File: src/rtl/pattern_sweeper_pkg.sv
// Shared types and helpers for the pattern sweeper: FSM states and Gray conversion.
package pattern_sweeper_pkg;

  localparam int MAX_WIDTH = 8;

  typedef enum logic [1:0] {
    IDLE  = 2'd0,
    SWEEP = 2'd1,
    DONE  = 2'd2
  } state_e;

  function automatic logic [MAX_WIDTH-1:0] bin2gray(input logic [MAX_WIDTH-1:0] bin);
    return bin ^ (bin >> 1);
  endfunction

endpackage

File: src/rtl/sweep_dwell_cnt.sv
// Dwell timer: free-runs 0..DWELL-1 while enabled and flags the final cycle of each dwell.
module sweep_dwell_cnt #(
  parameter int DWELL = 10
) (
  input  logic clk,
  input  logic rst_n,
  input  logic clear_i,
  output logic last_o
);

  logic [7:0] count_q;

  assign last_o = (count_q == 8'(DWELL - 1));

  // NOTE: sequential state uses non-blocking assignments so every register sees pre-edge values.
  always_ff @(posedge clk or negedge rst_n) begin
    if (!rst_n) begin
      count_q <= 8'd0;
    end else if (clear_i || last_o) begin
      count_q <= 8'd0;
    end else begin
      count_q <= count_q + 8'd1;
    end
  end

endmodule

File: src/rtl/pattern_sweeper.sv
// Exhaustive stimulus sweeper: drives every WIDTH-bit pattern for DWELL cycles,
// compares the DUT response against a truth table and reports pass / error statistics.
module pattern_sweeper
  import pattern_sweeper_pkg::*;
#(
  parameter int                  WIDTH  = 4,
  parameter int                  DWELL  = 10,
  parameter logic [2**WIDTH-1:0] EXPECT = '0,
  parameter int                  GRAY   = 0
) (
  input  logic             clk,
  input  logic             rst_n,
  input  logic             start,
  input  logic             abort,
  input  logic             resp,
  output logic [WIDTH-1:0] pattern,
  output logic             busy,
  output logic             done,
  output logic             pass,
  output logic [WIDTH:0]   err_cnt,
  output logic [WIDTH-1:0] first_fail
);

  localparam int CW = WIDTH + 1;

  state_e           state_q;
  logic [WIDTH-1:0] index_q;
  logic [WIDTH-1:0] pattern_q;
  logic [WIDTH-1:0] first_fail_q;
  logic [CW-1:0]    err_cnt_q;
  logic             busy_q;
  logic             done_q;
  logic             pass_q;

  logic             dwell_clear;
  logic             dwell_last;
  logic             mismatch;
  logic             last_index;
  logic [WIDTH-1:0] index_d;
  logic [WIDTH-1:0] pattern_d;
  logic [CW-1:0]    err_cnt_d;

  // Timer is held at zero outside SWEEP so each sweep starts on a fresh dwell.
  assign dwell_clear = (state_q != SWEEP) || abort;

  sweep_dwell_cnt #(
    .DWELL(DWELL)
  ) u_dwell (
    .clk    (clk),
    .rst_n  (rst_n),
    .clear_i(dwell_clear),
    .last_o (dwell_last)
  );

  assign mismatch   = (resp != EXPECT[pattern_q]);
  assign last_index = (index_q == {WIDTH{1'b1}});
  assign index_d    = index_q + WIDTH'(1);
  assign pattern_d  = (GRAY != 0) ? WIDTH'(bin2gray(MAX_WIDTH'(index_d))) : index_d;
  assign err_cnt_d  = err_cnt_q + CW'(mismatch);

  always_ff @(posedge clk or negedge rst_n) begin
    if (!rst_n) begin
      state_q      <= IDLE;
      index_q      <= '0;
      pattern_q    <= '0;
      first_fail_q <= '0;
      err_cnt_q    <= '0;
      busy_q       <= 1'b0;
      done_q       <= 1'b0;
      pass_q       <= 1'b0;
    end else begin
      done_q <= 1'b0;
      unique case (state_q)
        IDLE: begin
          if (start && !abort) begin
            state_q      <= SWEEP;
            index_q      <= '0;
            pattern_q    <= '0;
            first_fail_q <= '0;
            err_cnt_q    <= '0;
            pass_q       <= 1'b0;
            busy_q       <= 1'b1;
          end
        end
        SWEEP: begin
          if (abort) begin
            state_q   <= IDLE;
            index_q   <= '0;
            pattern_q <= '0;
            busy_q    <= 1'b0;
            pass_q    <= 1'b0;
          end else if (dwell_last) begin
            if (mismatch) begin
              err_cnt_q <= err_cnt_d;
              if (err_cnt_q == '0) first_fail_q <= pattern_q;
            end
            if (last_index) begin
              // Verdict folds in the final pattern's comparison made on this same edge.
              state_q   <= DONE;
              index_q   <= '0;
              pattern_q <= '0;
              busy_q    <= 1'b0;
              done_q    <= 1'b1;
              pass_q    <= (err_cnt_q == '0) && !mismatch;
            end else begin
              index_q   <= index_d;
              pattern_q <= pattern_d;
            end
          end
        end
        DONE: begin
          state_q <= IDLE;
        end
        default: begin
          state_q <= IDLE;
        end
      endcase
    end
  end

  assign pattern    = pattern_q;
  assign busy       = busy_q;
  assign done       = done_q;
  assign pass       = pass_q;
  assign err_cnt    = err_cnt_q;
  assign first_fail = first_fail_q;

endmodule

File: config.mk
export PLATFORM = ihp-sg13g2
export DESIGN_NAME = pattern_sweeper
export DESIGN_NICKNAME = d
export VERILOG_FILES = /design/src/rtl/pattern_sweeper_pkg.sv /design/src/rtl/sweep_dwell_cnt.sv /design/src/rtl/pattern_sweeper.sv
export SDC_FILE = /design/constraint.sdc
export NUM_CORES = 1
export LEC_CHECK = 0
export BUFFER_PORTS_ARGS = -buffer_cell sg13g2_buf_2
export CORE_MARGIN = 20
export CORE_UTILIZATION = 40
export CTS_BUF_LIST = sg13g2_buf_2 sg13g2_buf_4 sg13g2_buf_8
export DETAILED_ROUTE_END_ITERATION = 8
export PLACE_DENSITY_LB_ADDON = 0.1
export SLEW_MARGIN = 20
export SYNTH_ARGS = -nofsm -noshare
export SYNTH_HDL_FRONTEND = slang
export SYNTH_HIERARCHICAL = 1
export SYNTH_SLANG_ARGS = --single-unit
File: constraint.sdc
create_clock -name clk -period 4.06 [get_ports clk]
set_input_delay 0.812 -clock clk [delete_from_list [all_inputs] [get_ports clk]]
set_output_delay 0.812 -clock clk [all_outputs]
set_load 0.02 [all_outputs]
==> impl_metrics.sql <==
INSERT INTO impl_metrics (metric_group, metric, value, unit) VALUES
('power_and_ir_drop', 'total_leakage_power', '186', 'nW'),
('clock_network', 'clockRootBuffer', 'sg13g2_buf_4', ''),
('yosys', 'synth_seq_area_share', '52.7', '%'),
('routing', 'initialDrtViolationCount', '39', ''),
('timing', 'timing.final.hold_violations', '0', ''),
('timing', 'timing.final.max_slew_violations', '0', ''),
('timing', 'period_needed', '1.50', 'ns'),
('routing', 'metal3WireLength', '1900', 'um'),
('grt', 'grt_util_all_layers', '4.38', '%'),
('floorplanning', 'rows', '19', ''),
('routing', 'overall_via_count_from_detail_route', '1079', ''),
('yosys', 'most_common_library_cells_after_synthesis', '26 x sg13g2_dfrbpq_1, 19 x sg13g2_o21ai_1, 10 x sg13g2_and2_1, 8 x sg13g2_nand2_1', ''),
('timing', 'fin_tns_setup', '0', 'ns'),
('clock_network', 'cts-resized-gates', '0', ''),
('clock_network', 'clk_transition_reported_paths', '0.05', 'ns'),
('min_path', 'min_path_cells', '2', ''),
('power_and_ir_drop', 'power.density_cell_area', '181', 'nW/um2'),
('grt', 'first_global_vias', '1114', ''),
('clock_network', 'cts-buffers-inserted', '5', ''),
('timing', 'layout_worst_path_cycle_share', '36.8', '%'),
('power_and_ir_drop', 'power.ir.vdd_worst', '2.21', 'mV'),
('final_layout', 'design.final.nets', '174', ''),
('clock_network', 'cts_setup_buffers', '0', ''),
('yosys', 'leading_cell_type_by_number_of_instances_after_synthesis', 'sg13g2_dfrbpq_1', ''),
('timing', 'pin_slew_with_the_least_headroom_to_its_limit', '0.357', 'ns'),
('yosys', 'netlist_instances', '139', ''),
('grt', 'number_of_antenna_violations_at_the_first_check_in_global_routing', '0', ''),
('placed_design', 'placer_congestion', '0.486', ''),
('min_path', 'hold_class', 'reg2reg', ''),
('grt', 'grt_pass1_wl', '6850', 'um'),
('floorplanning', 'tapcell.inserted', '0', ''),
('floorplanning', 'die-width', '118', 'um'),
('floorplanning', 'die_y', '118', 'um'),
('yosys', 'synth.avg_cell_area', '17.4', 'um2'),
('yosys', 'synth-warning-count', '4', ''),
('final_layout', 'fillers', '340', ''),
('timing', 'slew_headroom', '85.8', '%'),
('clock_network', 'latest_clock_arrival_within_the_worst_skew_pair', '0.19', 'ns'),
('floorplanning', 'io_pins', '21', ''),
('outcome', 'outcome', 'finished, final reports clean', ''),
('placed_design', 'portBuffers', '20', ''),
('routing', 'drt-vias-per-instance', '6.38', ''),
('final_layout', 'num_antenna_cells', '0', ''),
('timing', 'achievable-frequency', '669', 'MHz'),
('worst_setup_path', 'crit_path_start_kind', 'primary input', ''),
('yosys', 'syn-cell-area', '2420', 'um2'),
('grt', 'grt_start_max_net_pins', '9', ''),
('worst_setup_path', 'setup.worst_path.class', 'in2reg', ''),
('timing', 'fin_worst_skew', '0.00656', 'ns'),
('timing', 'max_fanout_violation_count', '0', ''),
('yosys', 'postSynth.topFlopCell', 'sg13g2_dfrbpq_1', ''),
('worst_setup_path', 'timing.critical_path.buf_inv', '1', ''),
('floorplanning', 'core', '5550', 'um2'),
('clock_network', 'cts.hold.buffers_added', '0', ''),
('yosys', 'area_share_of_the_largest_cell_type_after_synthesis', '52.7', '%'),
('yosys', 'synth.ff_latch_count', '26', ''),
('yosys', 'syn-num-nets', '144', ''),
('worst_setup_path', 'worstRegToRegCells', '7', ''),
('clock_network', 'numClockSinks', '26', ''),
('routing', 'route.layer.metal2.wl', '2260', 'um'),
('worst_setup_path', 'family_of_cells_with_the_greatest_summed_delay_on_the_critical_path', 'simple AND/OR/NAND/NOR gates', ''),
('clock_network', 'cts_tree', 'done', ''),
('routing', 'detail_route.wirelength', '4190', 'um'),
('worst_setup_path', 'timing.critical_path.fanout_max', '8', ''),
('final_layout', 'area_growth_syn_to_layout', '11.6', '%'),
('timing', 'grt_setup_unrepaired', 'false', ''),
('placed_design', 'dp_hpwl', '3170', 'um'),
('yosys', 'synth_top_area_cell', 'sg13g2_dfrbpq_1', ''),
('worst_setup_path', 'timing.critical_path.to_type', 'flip-flop', ''),
('routing', 'wl_per_cell', '24.8', 'um'),
('routing', 'number_of_remaining_drc_errors', '0', '');
==> worst paths after layout <==
path	startpoint	slack, ns	end
setup / recovery	abort	2.56	first_fail[1]$_DFFE_PN0P_
hold / removal	pass$_DFFE_PN0P_	0.30	pass$_DFFE_PN0P_
setup reg to reg	u_dwell/count_q[0]$_DFF_PN0_	2.69	pass$_DFFE_PN0P_
hold reg to reg	pass$_DFFE_PN0P_	0.30	pass$_DFFE_PN0P_
max in group asynchronous	rst_n	2.68	first_fail[1]$_DFFE_PN0P_
min in group asynchronous	rst_n	0.86	pass$_DFFE_PN0P_
==> layout by cell type (no fill, tap or decap) <==
| master | instances |
|---|---|
| sg13g2_nor2b_2 | 1 |
| sg13g2_or3_1 | 5 |
| sg13g2_nand2b_2 | 1 |
| sg13g2_nor2_1 | 7 |
| sg13g2_nor4_2 | 1 |
| sg13g2_and4_1 | 1 |
| sg13g2_nand3b_1 | 1 |
| sg13g2_mux2_1 | 4 |
| sg13g2_a22oi_1 | 1 |
| sg13g2_nor4_1 | 1 |
| sg13g2_nand3_1 | 3 |
| sg13g2_and2_1 | 10 |
| sg13g2_nand2_1 | 8 |
| sg13g2_xor2_1 | 2 |
| sg13g2_nand4_1 | 5 |
| sg13g2_and3_1 | 5 |
| sg13g2_or2_1 | 3 |
| sg13g2_o21ai_1 | 19 |
| sg13g2_buf_2 | 20 |
| sg13g2_nor2_2 | 1 |
| sg13g2_buf_4 | 5 |
| sg13g2_dfrbpq_1 | 26 |
| sg13g2_buf_1 | 5 |
| sg13g2_nand2b_1 | 5 |
| sg13g2_nor3_1 | 7 |
| sg13g2_a221oi_1 | 2 |
| sg13g2_xnor2_1 | 2 |
| sg13g2_nor2b_1 | 2 |
| sg13g2_or3_2 | 2 |
| sg13g2_inv_1 | 7 |
| sg13g2_a21oi_1 | 7 |
==> final cells by class <==
class,count,area (um2),share of cell area (%)
inverter,5,27.2,1.01
sequential,26,1270,47.2
clock buffer,5,72.6,2.69
timing repair buffer,25,218,8.07
multi-input combinational,106,1100,40.6
clock inverter,2,10.9,0.403
==> flip-flops by register name, summed over array words and instances (netlist names) <==
name	cells
u_dwell/count_q	8
err_cnt	5
first_fail	4
pattern	4
state_q	2
busy	1
done	1
pass	1
==> metal layers <==
metal | GRT usage, % | part of all wire [%] | up-vias
Metal1 | - | - | 578
Metal2 | 10.7 | 54 | 488
Metal3 | 7.27 | 45 | 13
Metal4 | 0 | 0.62 | 0
Metal5 | 0 | 0 | -
==> worst min-delay path, delay by kind of cell, from the launching register on <==
family / cells / cell delay [ns]
DFF: 1 / 0.18
AOI/OAI and AO/OA: 2 / 0.08
==> report_power, final <==
| group | total [mW] | switching (mW) | internal, mW |
|---|---|---|---|
| Combinational | 0.0312 | 0.0201 | 0.0111 |
| Sequential | 0.357 | 0.00458 | 0.352 |
| Clock | 0.101 | 0.0537 | 0.0470 |
| Total | 0.489 | 0.0783 | 0.410 |
==> per-stage QoR <==
| stage | area, um2 | total power [mW] | setup slack (ns) | std cells | util (%) |
|---|---|---|---|---|---|
| detailed placement | 2610 | 0.393 | 2.37 | 162 | 47.1 |
| global route | 2700 | 0.505 | 2.49 | 169 | 48.6 |
| floorplan | 2420 | 0.379 | 2.55 | 139 | - |
| global placement | 2610 | 0.393 | 2.40 | 162 | 47.1 |
| CTS | 2700 | 0.492 | 2.57 | 169 | 48.6 |
| finish | 2700 | 0.489 | 2.56 | 169 | 48.6 |
==> cell families (layout without fill, tap and decap cells) <==
group | after synthesis | count (layout) | share of synthesized area, %
AND/OR/NAND/NOR | 69 | 69 | 28.5
AO/OA/AOI/OAI | 29 | 29 | 11.4
flip-flops | 26 | 26 | 52.7
buffers and inverters | 7 | 37 | 2.03
XOR/XNOR | 4 | 4 | 2.40
multiplexers | 4 | 4 | 3.00
No activity file was read; power rests on OpenSTA's default activity.
